--- config.mk ---
export PLATFORM = asap7
export DESIGN_NAME = aes_avm_block_master
export DESIGN_NICKNAME = d
export VERILOG_FILES = /design/src/rtl/aes_bus_pkg.sv /design/src/rtl/aes_avm_block_master.sv
export SDC_FILE = /design/constraint.sdc
export NUM_CORES = 1
export LEC_CHECK = 0
export ABC_AREA = 1
export ABC_CLOCK_PERIOD_IN_PS = 500
export BUFFER_PORTS_ARGS = -buffer_cell BUFx2_ASAP7_75t_R
export CORE_UTILIZATION = 30
export CORNER = BC
export DETAILED_ROUTE_END_ITERATION = 16
export GPL_ROUTABILITY_DRIVEN = 0
export PLACE_DENSITY = 0.6
export SETUP_SLACK_MARGIN = 15.0
export SYNTH_ARGS = -nofsm -noshare
export SYNTH_HDL_FRONTEND = slang
export SYNTH_SLANG_ARGS = --single-unit
export TNS_END_PERCENT = 1
--- constraint.sdc ---
# times in ps, capacitances in fF
create_clock -name clock -period 500 [get_ports clock]
set_input_delay 25 -clock clock [delete_from_list [all_inputs] [get_ports clock]]
set_output_delay 25 -clock clock [all_outputs]
set_load 5 [all_outputs]
--- src/rtl/aes_bus_pkg.sv ---
// aes_bus_pkg: state encoding and bus constants shared by the AES Avalon-MM master and its users.
package aes_bus_pkg;
  typedef enum logic [1:0] {IDLE, WR, RD} state_e;
  localparam logic [3:0] AES_WR_ADDR = 4'h0;
  localparam logic [3:0] AES_RD_ADDR = 4'h4;
  localparam int AES_WORDS = 4;
  localparam int AES_BLK_W = 128;
endpackage

--- src/rtl/aes_avm_block_master.sv ---
// aes_avm_block_master: writes 128-bit plaintext blocks to the AES slave as four words and
// reads ciphertext back in order, with waitrequest stalls and inflight-bounded backpressure.
module aes_avm_block_master
  import aes_bus_pkg::*;
#(
  parameter int          MAX_INFLIGHT = 8,
  parameter logic [3:0]  WR_ADDR      = AES_WR_ADDR,
  parameter logic [3:0]  RD_ADDR      = AES_RD_ADDR,
  parameter int          CNT_W        = 16
) (
  input  logic                                 clock,
  input  logic                                 resetn,
  input  logic                                 pt_valid,
  output logic                                 pt_ready,
  input  logic [AES_BLK_W-1:0]                 pt_data,
  output logic                                 ct_valid,
  input  logic                                 ct_ready,
  output logic [AES_BLK_W-1:0]                 ct_data,
  output logic                                 avm_chipselect,
  output logic [3:0]                           avm_address,
  output logic                                 avm_write,
  output logic [31:0]                          avm_writedata,
  output logic                                 avm_read,
  input  logic [31:0]                          avm_readdata,
  input  logic                                 avm_waitrequest,
  output logic [$clog2(MAX_INFLIGHT+1)-1:0]    inflight,
  output logic [CNT_W-1:0]                     blk_done
);
  localparam int IW = $clog2(MAX_INFLIGHT+1);
  state_e state_q, state_d;
  logic [1:0] idx_q, idx_d;
  logic [AES_BLK_W-1:0] buf_q, buf_d, ct_data_q, ct_data_d;
  logic cs_q, cs_d, wr_q, wr_d, rd_q, rd_d, pt_ready_q, pt_ready_d, ct_valid_q, ct_valid_d;
  logic [3:0] addr_q, addr_d;
  logic [31:0] wdata_q, wdata_d;
  logic [IW-1:0] inflight_q, inflight_d;
  logic [CNT_W-1:0] blk_done_q, blk_done_d;
  logic last, rd_go;
  assign last  = idx_q == 2'(AES_WORDS-1);
  assign rd_go = inflight_q != '0 && !ct_valid_q && (inflight_q == IW'(MAX_INFLIGHT) || !pt_valid);
  // buf_q is the outgoing word shifter in WR and the incoming one in RD; the two never overlap
  always_comb begin
    state_d    = state_q;
    idx_d      = idx_q;
    buf_d      = buf_q;
    cs_d       = cs_q;
    wr_d       = wr_q;
    rd_d       = rd_q;
    addr_d     = addr_q;
    wdata_d    = wdata_q;
    ct_data_d  = ct_data_q;
    inflight_d = inflight_q;
    ct_valid_d = ct_valid_q && !ct_ready;
    blk_done_d = blk_done_q + CNT_W'(ct_valid_q && ct_ready);
    case (state_q)
      IDLE:
        if (pt_valid && pt_ready_q) begin
          state_d = WR;
          idx_d   = '0;
          buf_d   = pt_data << 32;
          wdata_d = pt_data[127:96];
          cs_d    = 1'b1;
          wr_d    = 1'b1;
          addr_d  = WR_ADDR;
        end else if (rd_go) begin
          state_d = RD;
          idx_d   = '0;
          cs_d    = 1'b1;
          rd_d    = 1'b1;
          addr_d  = RD_ADDR;
        end
      WR:
        if (!avm_waitrequest) begin
          idx_d   = idx_q + 2'd1;
          wdata_d = buf_q[127:96];
          buf_d   = buf_q << 32;
          if (last) begin
            state_d    = IDLE;
            cs_d       = 1'b0;
            wr_d       = 1'b0;
            inflight_d = inflight_q + IW'(1);
          end
        end
      RD:
        if (!avm_waitrequest) begin
          idx_d = idx_q + 2'd1;
          buf_d = {buf_q[95:0], avm_readdata};
          if (last) begin
            state_d    = IDLE;
            cs_d       = 1'b0;
            rd_d       = 1'b0;
            ct_data_d  = {buf_q[95:0], avm_readdata};
            ct_valid_d = 1'b1;
            inflight_d = inflight_q - IW'(1);
          end
        end
      default: state_d = IDLE;
    endcase
    pt_ready_d = state_d == IDLE && inflight_d < IW'(MAX_INFLIGHT);
  end
  always_ff @(posedge clock or negedge resetn) begin
    if (!resetn) begin
      state_q    <= IDLE;
      idx_q      <= '0;
      buf_q      <= '0;
      cs_q       <= 1'b0;
      wr_q       <= 1'b0;
      rd_q       <= 1'b0;
      addr_q     <= '0;
      wdata_q    <= '0;
      ct_data_q  <= '0;
      ct_valid_q <= 1'b0;
      pt_ready_q <= 1'b0;
      inflight_q <= '0;
      blk_done_q <= '0;
    end else begin
      state_q    <= state_d;
      idx_q      <= idx_d;
      buf_q      <= buf_d;
      cs_q       <= cs_d;
      wr_q       <= wr_d;
      rd_q       <= rd_d;
      addr_q     <= addr_d;
      wdata_q    <= wdata_d;
      ct_data_q  <= ct_data_d;
      ct_valid_q <= ct_valid_d;
      pt_ready_q <= pt_ready_d;
      inflight_q <= inflight_d;
      blk_done_q <= blk_done_d;
    end
  end
  assign pt_ready       = pt_ready_q;
  assign ct_valid       = ct_valid_q;
  assign ct_data        = ct_data_q;
  assign avm_chipselect = cs_q;
  assign avm_address    = addr_q;
  assign avm_write      = wr_q;
  assign avm_writedata  = wdata_q;
  assign avm_read       = rd_q;
  assign inflight       = inflight_q;
  assign blk_done       = blk_done_q;
endmodule

--- asap7_excerpts/config.mk ---
# From asap7/config.mk (excerpt)
# The design's config.mk overrides what is set with ?=.
export DONT_USE_CELLS          = *x1p*_ASAP7* *xp*_ASAP7*
export DONT_USE_CELLS          += SDF* ICG*
export IO_PLACER_H             ?= M4
export IO_PLACER_V             ?= M5
export MIN_ROUTING_LAYER       ?= M2
export MIN_CLK_ROUTING_LAYER   ?= M4
export MAX_ROUTING_LAYER       ?= M7
--- asap7_excerpts/tech.lef ---
# From asap7/lef/asap7_tech_1x_201209.lef (excerpt)
LAYER M1
  TYPE ROUTING ;
  DIRECTION VERTICAL ;
  PITCH 0.036 ;
  WIDTH 0.018 ;
END M1
LAYER M2
  TYPE ROUTING ;
  DIRECTION HORIZONTAL ;
  WIDTH 0.018 ;
  PITCH 0.045 0.036 ;
END M2
LAYER M3
  TYPE ROUTING ;
  DIRECTION VERTICAL ;
  PITCH 0.036 ;
  WIDTH 0.018 ;
END M3
LAYER M4
  TYPE ROUTING ;
  DIRECTION HORIZONTAL ;
  PITCH 0.048 ;
  WIDTH 0.024 ;
END M4
LAYER M5
  TYPE ROUTING ;
  DIRECTION VERTICAL ;
  PITCH 0.048 ;
  WIDTH 0.024 ;
END M5
LAYER M6
  TYPE ROUTING ;
  DIRECTION HORIZONTAL ;
  PITCH 0.064 ;
  WIDTH 0.032 ;
END M6
LAYER M7
  TYPE ROUTING ;
  DIRECTION VERTICAL ;
  PITCH 0.064 ;
  WIDTH 0.032 ;
  TYPE ROUTING ;
  DIRECTION VERTICAL ;
END M7
# From asap7/lef/asap7sc7p5t_28_R_1x_220121a.lef (excerpt)
SITE asap7sc7p5t
  CLASS CORE ;
  SIZE 0.054 BY 0.270 ;
END asap7sc7p5t
--- asap7_excerpts/setRC.tcl ---
# From asap7/setRC.tcl (excerpt)
# kohm/um and fF/um, for estimates until the routed wires are extracted.
set_layer_rc -layer M2 -resistance 4.62311E-02 -capacitance 1.84542E-01
set_layer_rc -layer M3 -resistance 3.63251E-02 -capacitance 1.53955E-01
set_layer_rc -layer M4 -resistance 2.03083E-02 -capacitance 1.89434E-01
set_layer_rc -layer M5 -resistance 1.93005E-02 -capacitance 1.71593E-01
set_layer_rc -layer M6 -resistance 1.18619E-02 -capacitance 1.76146E-01
set_layer_rc -layer M7 -resistance 1.25311E-02 -capacitance 1.47030E-01
set_wire_rc -signal -resistance 3.23151E-02 -capacitance 1.73323E-01
set_wire_rc -clock -resistance 5.13971E-02 -capacitance 1.44549E-01
--- asap7_excerpts/cells.lib ---
/* Parts of the Liberty data used for synthesis and timing (excerpt, values as in the source). It
   holds, for a selection of cell families, the type with the most instances after synthesis of run
   1. Some cells of the worst setup path after synthesis of run 1 are included. Some of that path's
   arcs have their delay table, in full. Of an arc's conditions, only those that set its delay on
   the path are kept. The other tables are samples, cut to their first index points. All files have
   the units and conditions of the first. Other cells, attributes and tables are omitted. */
/* asap7/lib/NLDM/asap7sc7p5t_AO_RVT_FF_nldm_211120.lib.gz */
library (asap7sc7p5t_AO_RVT_FF_nldm_211120) {
  delay_model : table_lookup;
  capacitive_load_unit (1,ff);
  leakage_power_unit : "1pW";
  time_unit : "1ps";
  voltage_unit : "1V";
  nom_temperature : 0;
  nom_voltage : 0.77;
  operating_conditions (PVT_0P77V_0C) {
    process : 1;
    temperature : 0;
    voltage : 0.77;
  }
  lu_table_template (delay_template_7x7_x1) {
    variable_1 : input_net_transition;
    variable_2 : total_output_net_capacitance;
  }
  cell (AO21x1_ASAP7_75t_R) {
    area : 0.08748;
    leakage_power () {
      value : 82.0151;
    }
    pin (Y) {
      direction : output;
      function : "(A1 * A2) + (B)";
      timing () {
        related_pin : "B";
        timing_sense : positive_unate;
        timing_type : combinational;
        when : "(!A1 * A2)";
        cell_rise (delay_template_7x7_x1) {
          index_1 ("5, 10, 20, 40, 80, 160, 320");
          index_2 ("0.72, 1.44, 2.88, 5.76, 11.52, 23.04, 46.08");
          values ( \
            "10.343, 12.4777, 16.3956, 24.0208, 39.1377, 69.298, 129.574", \
            "11.8318, 13.9384, 17.8686, 25.4949, 40.6422, 70.8095, 131.094", \
            "13.9533, 16.1035, 20.0729, 27.7224, 42.8609, 73.0289, 133.312", \
            "16.7949, 18.9545, 22.9151, 30.5959, 45.7958, 75.9679, 136.258", \
            "20.3276, 22.5761, 26.5879, 34.2678, 49.4493, 79.7124, 140.036", \
            "24.4726, 26.9243, 31.0385, 38.7229, 53.9251, 84.197, 144.622", \
            "28.6874, 31.5124, 35.9731, 43.7917, 58.9716, 89.3005, 149.705" \
          );
        }
      }
    }
    pin (A1) {
      direction : input;
      capacitance : 0.620008;
    }
    pin (A2) {
      direction : input;
      capacitance : 0.634173;
    }
    pin (B) {
      direction : input;
      capacitance : 0.634463;
    }
  }
}
/* asap7/lib/NLDM/asap7sc7p5t_INVBUF_RVT_FF_nldm_220122.lib.gz */
library (asap7sc7p5t_INVBUF_RVT_FF_nldm_211120) {
  lu_table_template (delay_template_7x7_x1) {
    variable_1 : input_net_transition;
    variable_2 : total_output_net_capacitance;
  }
  cell (INVx2_ASAP7_75t_R) {
    area : 0.05832;
    pin (Y) {
      direction : output;
      function : "!A";
      timing () {
        related_pin : "A";
        timing_sense : negative_unate;
        timing_type : combinational;
        cell_rise (delay_template_7x7_x1) {
          index_1 ("5, 10, 20, 40, 80, 160, 320");
          index_2 ("1.44, 2.88, 5.76, 11.52, 23.04, 46.08, 92.16");
          values ( \
            "4.89116, 6.83512, 10.7036, 18.2808, 33.4802, 63.7118, 124.294", \
            "6.27745, 8.52927, 12.3304, 19.9639, 35.1223, 65.3697, 125.889", \
            "8.25895, 11.2629, 15.8389, 23.4689, 38.5453, 68.7406, 129.233", \
            "10.978, 14.9511, 21.1601, 30.3434, 45.7047, 75.9444, 136.188", \
            "14.7425, 20.1642, 28.4331, 40.8575, 59.4439, 89.9515, 150.031", \
            "20.3441, 27.3995, 38.5863, 55.3843, 80.322, 117.479, 178.268", \
            "28.7247, 38.2065, 52.6754, 75.2637, 109.333, 159.068, 234.122" \
          );
        }
      }
    }
    pin (A) {
      direction : input;
      capacitance : 1.32045;
    }
  }
}
/* asap7/lib/NLDM/asap7sc7p5t_SIMPLE_RVT_FF_nldm_211120.lib.gz */
library (asap7sc7p5t_SIMPLE_RVT_FF_nldm_250407) {
  lu_table_template (delay_template_7x7) {
    variable_1 : input_net_transition;
    variable_2 : total_output_net_capacitance;
  }
  cell (NOR2x1_ASAP7_75t_R) {
    area : 0.08748;
    cell_leakage_power : 45.8729;
    leakage_power () {
      value : 45.8729;
    }
    pin (Y) {
      direction : output;
      function : "(!A * !B)";
      timing () {
        related_pin : "B";
        timing_sense : negative_unate;
        timing_type : combinational;
        cell_rise (delay_template_7x7) {
          index_1 ("5, 10, 20, 40, 80, 160, 320");
          index_2 ("0.72, 1.44, 2.88, 5.76, 11.52, 23.04, 46.08");
          values ( \
            "5.97304, 7.93538, 11.7201, 19.1487, 33.8854, 63.3077, 122.093", \
            "7.35075, 9.4301, 13.2457, 20.7021, 35.4657, 64.9064, 123.721", \
            "9.11875, 11.9025, 16.3684, 23.8618, 38.6546, 68.128, 126.977", \
            "11.4874, 15.1058, 20.9371, 30.0901, 45.1159, 74.5354, 133.43", \
            "14.5919, 19.3293, 27.0275, 39.0425, 57.5385, 87.6138, 146.398", \
            "18.7822, 24.9336, 34.8863, 50.7146, 75.1764, 112.421, 172.605", \
            "24.3169, 32.3296, 45.2711, 65.9873, 98.0907, 147.468, 222.148" \
          );
        }
      }
    }
    pin (A) {
      direction : input;
      capacitance : 1.08944;
    }
    pin (B) {
      direction : input;
      capacitance : 1.10419;
    }
  }
}
/* asap7/lib/NLDM/asap7sc7p5t_SEQ_RVT_FF_nldm_220123.lib */
library (asap7sc7p5t_SEQ_RVT_FF_nldm_220123) {
  power_lut_template (passive_power_template_7x1) {
    variable_1 : input_transition_time;
  }
  cell (DFFASRHQNx1_ASAP7_75t_R) {
    area : 0.37908;
    leakage_power () {
      value : 190.671;
    }
    pin (QN) {
      direction : output;
      function : "IQN";
    }
    pin (CLK) {
      direction : input;
      capacitance : 0.503152;
      internal_power () {
        when : "(!D * !RESETN * !SETN * !QN)";
        rise_power (passive_power_template_7x1) {
          index_1 ("5, 10, 20");
          values ( \
            "0.3345, 0.32966, 0.324972" \
          );
        }
      }
    }
    pin (D) {
      direction : input;
      capacitance : 0.623429;
    }
    pin (RESETN) {
      direction : input;
      capacitance : 0.802909;
    }
    pin (SETN) {
      direction : input;
      capacitance : 1.16446;
    }
    ff (IQN,IQNN) {
      clear : "!SETN";
      clocked_on : "CLK";
      next_state : "!D";
      preset : "!RESETN";
    }
  }
}
Use of the excerpt's cells after synthesis of run 1
{"cell_type": "NOR2x1", "n": 405, "total_area_um2": 35.429}
{"cell_type": "AO21x1", "n": 389, "total_area_um2": 34.030}
{"cell_type": "DFFASRHQNx1", "n": 318, "total_area_um2": 120.547}
{"cell_type": "INVx2", "n": 3, "total_area_um2": 0.175}
{"cell_type": "types not in the excerpt (24)", "n": 495, "total_area_um2": 36.858}
{"cell_type": "total", "n": 1610, "total_area_um2": 227.040}

Slew, load and delay along the worst setup path after synthesis of run 1
Ideal clock, no wire load.
{"block": "synth_path_start", "kind": "register -> register", "launch_clock_arrival_ps": 0.0}
{"cell_type": "DFFASRHQNx1", "pins": "CLK->QN", "edges": "rise->fall", "input_transition_ps": 0.0, "fanout": 5, "output_load_fF": 5.73, "cell_delay_ps": 54.8, "t_out_ps": 54.8}
{"cell_type": "INVx2", "pins": "A->Y", "edges": "fall->rise", "input_transition_ps": 40.3, "fanout": 6, "output_load_fF": 5.16, "cell_delay_ps": 19.9, "t_out_ps": 74.7}
{"cell_type": "NOR2x2", "pins": "B->Y", "edges": "rise->fall", "input_transition_ps": 24.6, "fanout": 6, "output_load_fF": 6.88, "cell_delay_ps": 18.2, "t_out_ps": 92.9}
{"cell_type": "NOR2x2", "pins": "B->Y", "edges": "fall->rise", "input_transition_ps": 23.6, "fanout": 7, "output_load_fF": 4.07, "cell_delay_ps": 14.6, "t_out_ps": 107.4}
{"cell_type": "OA21x2", "pins": "A1->Y", "edges": "rise->rise", "input_transition_ps": 19.2, "fanout": 1, "output_load_fF": 1.96, "cell_delay_ps": 20.8, "t_out_ps": 128.2}
{"cell_type": "INVx3", "pins": "A->Y", "edges": "rise->fall", "input_transition_ps": 10.5, "fanout": 8, "output_load_fF": 5.88, "cell_delay_ps": 9.2, "t_out_ps": 137.4}
{"cell_type": "BUFx6f", "pins": "A->Y", "edges": "fall->fall", "input_transition_ps": 12.0, "fanout": 10, "output_load_fF": 9.48, "cell_delay_ps": 17.4, "t_out_ps": 154.8}
{"cell_type": "BUFx6f", "pins": "A->Y", "edges": "fall->fall", "input_transition_ps": 11.5, "fanout": 10, "output_load_fF": 11.02, "cell_delay_ps": 18.0, "t_out_ps": 172.8}
{"cell_type": "NOR2x1", "pins": "B->Y", "edges": "fall->rise", "input_transition_ps": 12.8, "fanout": 1, "output_load_fF": 0.63, "cell_delay_ps": 7.6, "t_out_ps": 180.3}
{"cell_type": "AO21x1", "pins": "B->Y", "edges": "rise->rise", "input_transition_ps": 10.6, "fanout": 1, "output_load_fF": 0.62, "cell_delay_ps": 11.7, "t_out_ps": 192.0}
{"block": "synth_path_end", "t_arrival_ps": 192.0, "required_ps": 485.3, "slack_ps": 293.2}

==> results_dict.tcl, run 1 <==
set metrics [dict create \
    synthArstFlopShare_pct 100 \
    post_drt_wl_per_cell_um 2.09 \
    root_buffer "BUFx8" \
    rsz0062_at_grt "no" \
    yosysTopAreaCell "DFFASRHQNx1" \
    worstSetupStartpoint "state_q[0]$_DFF_PN0_" \
    startpoint_type "flop" \
    power_frac_seq_pct 35.4 \
    die_area_um2 871 \
    required_ps 552 \
    slew_violations 13 \
    violations "slew limit" \
    max_freq_mhz 2770 \
    seq_area_frac_synth_pct 53.1 \
    cp-end-kind "flop" \
    cp_max_fo 64 \
    postSynthAreaPerCell_um2 0.141 \
    ys_types 28 \
    leakage_nw 134 \
    via_count 17600 \
    dpl_worst_slack_ps 184 \
    io_pins 354 \
    peakVddDrop_mv 6.71 \
    initial_core_util_pct 30.4 \
    pwr-share-comb_pct 48.5 \
    slew_headroom_pct -1.82 \
    numPortBuffers 350 \
    netSwitchingPower_mw 2.11 \
    num_rows 101 \
    cts_buffers 20 \
    critical_path_class "reg2reg" \
    synth_common_cells "NOR2x1, AO21x1, DFFASRHQNx1" \
    synthFlopType "DFFASRHQNx1" \
    cts_tree "built" \
    rr_startpoint "state_q[0]$_DFF_PN0_" \
    drc 0 \
    drive_above_1_share_pct 31.3 \
    clock_latency_ps 71 \
    syn_to_final_growth_pct 34.2 \
    ys_warn_count 1 \
    fin_nets 2767 \
    grt_overflow 0 \
    p_int_mw 2.87 \
    worst-r2r-cell-count 8 \
    grt_pass1_vias 16500 \
    clk_pin_slew_ps 14 \
    grt_pass1_wl_um 9110 \
    drt-total-wl_um 6010 \
    timing.final.crit_share_pct 72.2 \
    powerDensity_nw_per_um2 16400 \
    synth.most_common_cell "NOR2x1" \
    synth.ff_latch_count 318 \
    synth_top_area_share_pct 53.1 \
    antenna_left 0 \
    die_x_um 29.5 \
    worst_hold_path_type "in2reg" \
    track_usage_pct 8.15 \
    setup_ws_ps 139 \
    hold_path_depth 6 \
    via_per_inst 6.13 \
    switching_share_pct 42.3 \
    grt_max_degree 108 \
    synth.area.top_cells "DFFASRHQNx1, NOR2x1, AO21x1" \
    clock_path_buffers 3 \
    fp.coreArea_um2 748 \
    final.setup_skew_ps 7.66 \
    first_pass_iters 4 \
    first_iter_violations 391 \
    cts_sinks 318 \
    synthCells 1610 \
    finalCriticalPeriod_ps 361 \
    status "complete, but fails checks" \
    pwr-share-clk_pct 16.1 \
    htreeDepth 1 \
    n_antenna_cell 0 \
    fp.dieH_um 29.5 \
    worstPathArrival_ps 413 \
    tightest_slew_ps 326 \
    hold_violations 0 \
    syn-cell-area_um2 227 \
    cap_viol_max_count 0 \
    min-delay-start "avm_readdata[1]" \
    setup_viol 0 \
    hpwl_um 4320 \
    setup_tns_ps 0 \
]
[power groups by stage]
stage	logic, mW	registers (mW)	clock network [mW]
global placement	2.30	1.79	0
finish	2.42	1.76	0.803
detailed placement	2.31	1.79	0
floorplan	1.91	1.72	0
CTS	2.41	1.77	0.816
global route	2.53	1.79	0.844
[routing by layer]
layer | global-route usage (%) | vias to the layer above | wire (µm)
M4 | 2.62 | 205 | 629
M6 | 0 | 0 | 0
M5 | 1.74 | 0 | 213
M2 | 19.7 | 9689 | 2390
M1 | - | 6706 | -
M3 | 15.9 | 1001 | 2770
M7 | 0 | - | 0
[critical path: stages, from the launching register on]
cell and delay (ps):
DFFASRHQNx1 60, INVx2 44, NOR2x2 33, NOR2x2 21, OA21x2 25, INVx5 16, BUFx6f 51, NOR2x1 13
AO21x1 13
[layout by cell type (no fill, tap or decap), types with 2 or more instances in the layout]
master / count
NOR2x2: 2
BUFx12: 3
TIELOx1: 3
INVx2: 4
BUFx6f: 14
AND2x2: 3
NAND3x1: 12
XOR2x2: 11
INVx3: 3
OR4x1: 33
NOR2x1: 405
BUFx8: 6
INVx1: 236
OA21x2: 9
AOI21x1: 5
DFFASRHQNx1: 318
INVx5: 3
NAND2x2: 2
BUFx2: 728
NAND2x1: 20
AND3x1: 5
BUFx3: 11
AO21x1: 389
NOR3x1: 8
AO32x1: 2
BUFx16f: 18
TIEHIx1: 318
OAI21x1: 40
[final cells by class]
| class | count | area, µm² |
|---|---|---|
| flip-flops and latches | 318 | 121 |
| clock inverters | 7 | 0.860 |
| well taps | 253 | 7.38 |
| tie cells | 321 | 14.0 |
| multi-input cells | 949 | 87.6 |
| fillers | 3607 | 443 |
| clock buffers | 29 | 7.67 |
| inverters | 241 | 10.7 |
| repair buffers | 751 | 55.9 |
[worst paths after layout]
path	slack, ps	to
worst max-delay path	139	buf_q[106]$_DFFE_PN0P_
worst min register to register	39	avm_chipselect$_DFFE_PN0P_
worst min-delay path	4	buf_q[1]$_DFFE_PN0P_
worst max register to register	139	buf_q[106]$_DFFE_PN0P_
min in group asynchronous	4	buf_q[16]$_DFFE_PN0P_
max in group asynchronous	384	buf_q[118]$_DFFE_PN0P_
[stage by stage]
stage               hold WS (ps)  cell area, µm²  total power, mW  cells  utilization, %
floorplan                   8.10             241             3.64   1929               -
global placement            31.9             269             4.09   2456            35.9
detailed placement          30.6             269             4.10   2456            35.9
CTS                       0.0554             304             5.00   2864            40.7
global route               0.169             305             5.16   2869            40.7
finish                      3.55             305             4.98   2869            40.7
[registers in the layout (all words and copies together) (netlist names)]
| name | count |
|---|---|
| avm_address | 1 |
| ct_data | 128 |
| blk_done | 16 |
| avm_write | 1 |
| ct_valid | 1 |
| inflight | 4 |
| idx_q | 2 |
| avm_chipselect | 1 |
| avm_read | 1 |
| pt_ready | 1 |
| buf_q | 128 |
| avm_writedata | 32 |
| state_q | 2 |
[cell families (layout without fill, tap and decap cells)]
family	after synthesis	in the layout	share of synthesized area, %
simple gates	491	491	19.9
compound gates	446	446	17.9
buf+inv	341	1028	8.29
flops	318	318	53.1
xor+xnor	12	12	0.848
other cells	2	321	0.0385
[repair_timing]
action / in CTS / in global routing
hold buffers: 372 / 5
resized for setup: 0 / 0
hold endpoints to repair: 258 / 17
setup buffers: 0 / 0
(Power assumes the default switching activity.)
==> run 2, diff against run 1 <==
- ABC_CLOCK_PERIOD_IN_PS: 500 -> 296
- PLACE_DENSITY: 0.6 -> 0.62
- clock period: 500 -> 296 ps (I/O delays scaled with it)
==> run 2 against run 1 <==
Critical path depth rose by 2. Combinational power increased by 86%. Clock-buffer cell count is 1 lower. Design area rose by 5.2%. First-iteration DRC count is 2.3% lower. Wire length increased by 5.3%. Core utilization grew 2.1 points. Largest cell class unchanged. Critical path type unchanged. Largest power group unchanged. The flow finishes with violations (hold timing). Die area is the same. Worst setup slack worse by 130 ps. Sequential share of layout area fell by 2.0 points. Sequential cell count unchanged. Cell count increased by 7.0%.
==> results_dict.tcl, run 2 (synthesis gave the netlist of run 1 again) <==
set metrics [dict create \
    first_pass_iters 4 \
    grt_pass1_wl_um 9580 \
    peakVddDrop_mv 12.8 \
    cts_buffers 20 \
    timing.final.crit_share_pct 96.2 \
    fin_nets 2968 \
    mostFrequentLayoutCells "BUFx2, NOR2x1, AO21x1" \
    critPathSlowestCell "DFFASRHQNx1" \
    post_drt_wl_per_cell_um 2.06 \
    critical_path_class "reg2reg" \
    final.setup_skew_ps 8.18 \
    wl_m4_um 740 \
    cap_viol_max_count 0 \
    status "complete, but fails checks" \
    hpwl_um 4480 \
    initial_core_util_pct 30.4 \
    setup_ws_ps 11.1 \
    m2_length_um 2380 \
    grt_use_m3_pct 17.1 \
    rr_startpoint "state_q[1]$_DFF_PN0_" \
    cp_max_fo 36 \
    setup_viol 0 \
    violations "hold timing" \
    hold_violations 1 \
    hold_end "buf_q[57]$_DFFE_PN0P_" \
    num_rows 101 \
    hold_path_depth 5 \
    clock_path_buffers 3 \
    busiest_layer "M2" \
    utilization_pct 42.8 \
    n_antenna_cell 0 \
    via_per_inst 6.12 \
    nFillCells 3569 \
    pwr-share-clk_pct 15.4 \
    fp.dieH_um 29.5 \
    drc 0 \
    critical_path_buf_inv_count 5 \
    fp.coreArea_um2 748 \
    critPathTopFamily "buffers and inverters" \
    die_area_um2 871 \
    drive_above_1_share_pct 36.2 \
    m4_usage_pct 2.79 \
    p_int_mw 5.14 \
    via_count 18800 \
    antenna_left 0 \
    cts_sinks 318 \
    layout_commonest_cell "BUFx2" \
    crit_path_frequent_cell "BUFx3" \
    slew_violations 0 \
    finalCriticalPeriod_ps 285 \
    dpl_worst_slack_ps 46.5 \
    grt_overflow 0 \
    drt-total-wl_um 6330 \
    clock_latency_ps 73 \
    cts_tree "built" \
    netSwitchingPower_mw 3.71 \
    slew_headroom_pct 18.7 \
    pwr-share-comb_pct 50.9 \
    setup_tns_ps 0 \
    grt_pass1_vias 17600 \
    dr_wl_m3_um 2990 \
    grt_max_degree 60 \
    max_freq_mhz 3510 \
    required_ps 350 \
    htreeDepth 1 \
    power.total_mw 8.85 \
    grtUsagem2_pct 20.3 \
    tightest_slew_ps 260 \
    final_area_um2 321 \
    worst-r2r-cell-count 10 \
    root_buffer "BUFx8" \
    first_iter_violations 382 \
    startpoint_type "flop" \
    r2r-end "buf_q[51]$_DFFE_PN0P_" \
    syn_to_final_growth_pct 41.2 \
    io_pins 354 \
    dpl.cell_count 2480 \
    track_usage_pct 8.57 \
    numPortBuffers 350 \
    rsz0062_at_grt "yes" \
    leakage_nw 146 \
    clk_pin_slew_ps 15 \
    slowest_delay_ps 60 \
    r2r_setup_slack_ps 11 \
    layoutNonFillerInstCount 3070 \
    worstPathArrival_ps 339 \
    power_frac_seq_pct 33.8 \
    placed_area_um2 271 \
    fin_hold_ws_ps -0.290 \
    die_x_um 29.5 \
    cp-end-kind "flop" \
    powerDensity_nw_per_um2 27600 \
    switching_share_pct 41.9 \
    min-delay-start "pt_data[25]" \
    worst_hold_path_type "in2reg" \
    crit_chain "BUFx3 -> NAND2x2 -> INVx2 -> NAND2x1 -> OA21x2 -> INVx5 -> BUFx3 -> NOR2x1 -> AO21x1 -> BUFx2" \
]
-- run 2: changes by cell type in the layout (fill, tap and decap cells not counted), moves of 2 or more --
cell     previous run  this run
BUFx4f              0         2
BUFx3              11        30
BUFx6f             14        17
BUFx2             728       901
BUFx12f             0         2
BUFx8               6         8
-- run 2: routing by layer --
layer | part of all wire, % | vias to the layer above
M3 | 47 | 1304
M6 | 0 | 0
M5 | 3.5 | 0
M7 | 0 | -
M2 | 38 | 10200
M1 | - | 7108
M4 | 12 | 217
-- run 2: worst max-delay path by stage --
stage	start	endpoint	slack, ps	cells past startpoint
after floorplan	state_q[0]$_DFF_PN0_	buf_q[89]$_DFFE_PN0P_	89	9
after global placement	state_q[1]$_DFF_PN0_	buf_q[106]$_DFFE_PN0P_	50	8
after detailed placement	state_q[1]$_DFF_PN0_	buf_q[50]$_DFFE_PN0P_	47	8
after CTS	state_q[1]$_DFF_PN0_	buf_q[50]$_DFFE_PN0P_	24	10
after global routing	state_q[1]$_DFF_PN0_	buf_q[51]$_DFFE_PN0P_	5	10
final	state_q[1]$_DFF_PN0_	buf_q[51]$_DFFE_PN0P_	11	10
-- run 2: cell type report --
class | instances | area [µm²] | area share [%]
Clock buffer | 28 | 7.39 | 2.31
Clock inverter | 8 | 1.31 | 0.409
Inverter | 241 | 10.7 | 3.33
Multi-Input combinational cell | 949 | 87.6 | 27.3
Sequential cell | 318 | 121 | 37.6
Tap cell | 253 | 7.38 | 2.30
Tie cell | 321 | 14.0 | 4.38
Timing Repair Buffer | 952 | 71.6 | 22.3
-- run 2: worst reg2reg max path: cells and delay by family (launching register included) --
family / cells / stage delay (ps)
AO/OA/AOI/OAI: 2 / 36
buffers and inverters: 5 / 123
flip-flops: 1 / 60
AND/OR/NAND/NOR: 3 / 48
-- run 2: timing repair --
action                                  in CTS  in global routing
setup buffers                                0                  2
resized for setup                            0                 10
endpoints found under the setup margin       0                 65
endpoints found under the hold margin      302                 25
hold buffers                               504                 47
-- run 2: power by group through the flow --
stage | clock (mW) | sequential, mW | combinational [mW]
final | 1.36 | 2.99 | 4.50
after global routing | 1.43 | 3.03 | 4.70
after CTS | 1.38 | 3.00 | 4.40
after detailed placement | 0 | 3.03 | 3.94
after global placement | 0 | 3.03 | 3.91
after floorplan | 0 | 2.91 | 3.23
==> run 3, diff against run 2 <==
- BUFFER_PORTS_ARGS: -buffer_cell BUFx2_ASAP7_75t_R -> not set
- DONT_BUFFER_PORTS: not set -> 1
- GPL_ROUTABILITY_DRIVEN: 0 -> 1
- PLACE_DENSITY: 0.62 -> 0.58
- REMOVE_ABC_BUFFERS: not set -> 1
==> run 3 against run 2 <==
The flow now finishes without violations. Combinational power grew 3%. First-iteration DRC count shrank 4.2%. Register-to-register slack gained 16 ps. Hold slack gained 1.7 ps. Clock power shrank 7%. Fmax grew 6.1%. Design area shrank 4.0%.
==> results_dict.tcl, run 3 (synthesis gave the netlist of run 1 again) <==
set metrics [dict create \
    worst_hold_path_type "in2reg" \
    r2r-end "buf_q[37]$_DFFE_PN0P_" \
    slew_violations 0 \
    rsz0062_at_grt "no" \
    htreeDepth 1 \
    powerDensity_nw_per_um2 28800 \
    min-delay-start "ct_ready" \
    grt_pass1_vias 15600 \
    grt_overflow 0 \
    first_iter_violations 366 \
    num_rows 101 \
    drt-total-wl_um 5950 \
    layout_commonest_cell "BUFx2" \
    antenna_left 0 \
    cts_resized 0 \
    fp.dieH_um 29.5 \
    final.setup_skew_ps 9.26 \
    mostFrequentLayoutCells "BUFx2, NOR2x1, AO21x1" \
    clock_latency_ps 70 \
    r2r_setup_slack_ps 27 \
    cap_viol_max_count 0 \
    finalCriticalPeriod_ps 269 \
    via_per_inst 6.16 \
    initial_core_util_pct 30.4 \
    grt_pass1_wl_um 8570 \
    track_usage_pct 7.71 \
    die_area_um2 871 \
    dr_wl_m3_um 3160 \
    tightest_slew_ps 250 \
    cp_max_fo 34 \
    grt_max_degree 149 \
    clk_pin_slew_ps 16 \
    layoutNonFillerInstCount 2895 \
    place_congestion 0.550 \
    cts_tree "built" \
    cts_buffers 19 \
    die_x_um 29.5 \
    setup_tns_ps 0 \
    critical_path_class "reg2reg" \
    n_antenna_cell 0 \
    clock_path_buffers 3 \
    hold_path_depth 6 \
    drive_above_1_share_pct 32.0 \
    hold_violations 0 \
    leakage_nw 137 \
    setup_viol 0 \
    crit_chain "NAND2x2 -> INVx2 -> NAND2x1 -> OA21x2 -> INVx5 -> BUFx6f -> NOR2x1 -> AO21x1 -> BUFx2" \
    via_count 17800 \
    worstPathArrival_ps 318 \
    peakVddDrop_mv 11.1 \
    drc 0 \
    worst-r2r-cell-count 9 \
    cts_sinks 318 \
    timing.final.crit_share_pct 90.7 \
    hpwl_um 3920 \
    dpl.cell_count 2131 \
    max_freq_mhz 3720 \
    status "complete, no violations" \
    fin_hold_ws_ps 1.39 \
    m2_length_um 1940 \
    syn_to_final_growth_pct 35.6 \
    hold_end "ct_valid$_DFF_PN0_" \
    io_pins 354 \
    first_pass_iters 5 \
    rr_startpoint "state_q[0]$_DFF_PN0_" \
    critPathSlowestCell "DFFASRHQNx1" \
    fp.coreArea_um2 748 \
    post_drt_wl_per_cell_um 2.06 \
    fin_nets 2798 \
    startpoint_type "flop" \
    required_ps 346 \
    slew_headroom_pct 22.0 \
    slowest_delay_ps 61 \
    numPortBuffers 0 \
    root_buffer "BUFx8" \
    wl_m4_um 544 \
    cp-end-kind "flop" \
]
-- run 3: routing by layer --
metal	global-route usage, %	vias up
M4	2.13	292
M5	2.88	2
M2	16.0	9706
M6	0	0
M3	16.6	1074
M1	-	6763
M7	0	-
-- run 3: metrics by stage --
stage,utilization [%],power [mW],worst slack [ps],instance area [µm²]
global placement,32.9,6.50,53.0,246
finish,41.1,8.85,27.4,308
global route,41.1,9.15,15.9,308
floorplan,-,6.17,-555,233
detailed placement,32.9,6.52,50.1,246
CTS,38.1,8.53,18.5,285
-- run 3: final cells by class --
class,count,area (µm²)
fillers,3507,440
flip-flops and latches,318,121
multi-input cells,949,87.6
repair buffers,783,60.1
tie cells,321,14.0
inverters,241,10.7
well taps,253,7.38
clock buffers,27,7.13
clock inverters,3,0.277
-- run 3: critical path: cells and delay by family (launching register included) --
family,cells,cell delay [ps]
buf+inv,4,68
flops,1,61
simple gates,3,54
compound gates,2,37
-- run 3: how the worst max path moves through the flow --
stage | from | to | slack, ps | depth (start not counted)
after floorplan | state_q[1]$_DFF_PN0_ | ct_data[0]$_DFFE_PN0P_ | -555 | 4
final | state_q[0]$_DFF_PN0_ | buf_q[37]$_DFFE_PN0P_ | 27 | 9
after CTS | state_q[1]$_DFF_PN0_ | buf_q[106]$_DFFE_PN0P_ | 18 | 10
after detailed placement | state_q[1]$_DFF_PN0_ | buf_q[48]$_DFFE_PN0P_ | 50 | 8
after global placement | state_q[1]$_DFF_PN0_ | buf_q[66]$_DFFE_PN0P_ | 53 | 8
after global routing | state_q[0]$_DFF_PN0_ | buf_q[105]$_DFFE_PN0P_ | 16 | 10
-- run 3: repair_timing --
item                                   4_1_cts  5_1_grt
setup buffers                                0        1
hold buffers                               434      297
setup endpoints to repair                    0        8
endpoints found under the hold margin      533      160
-- run 3: power breakdown --
| part | leakage (nW) | switching, mW | internal (mW) |
|---|---|---|---|
| clock network | 7.22 | 0.583 | 0.679 |
| registers | 34.9 | 0.549 | 2.40 |
| logic | 95.3 | 2.54 | 2.10 |
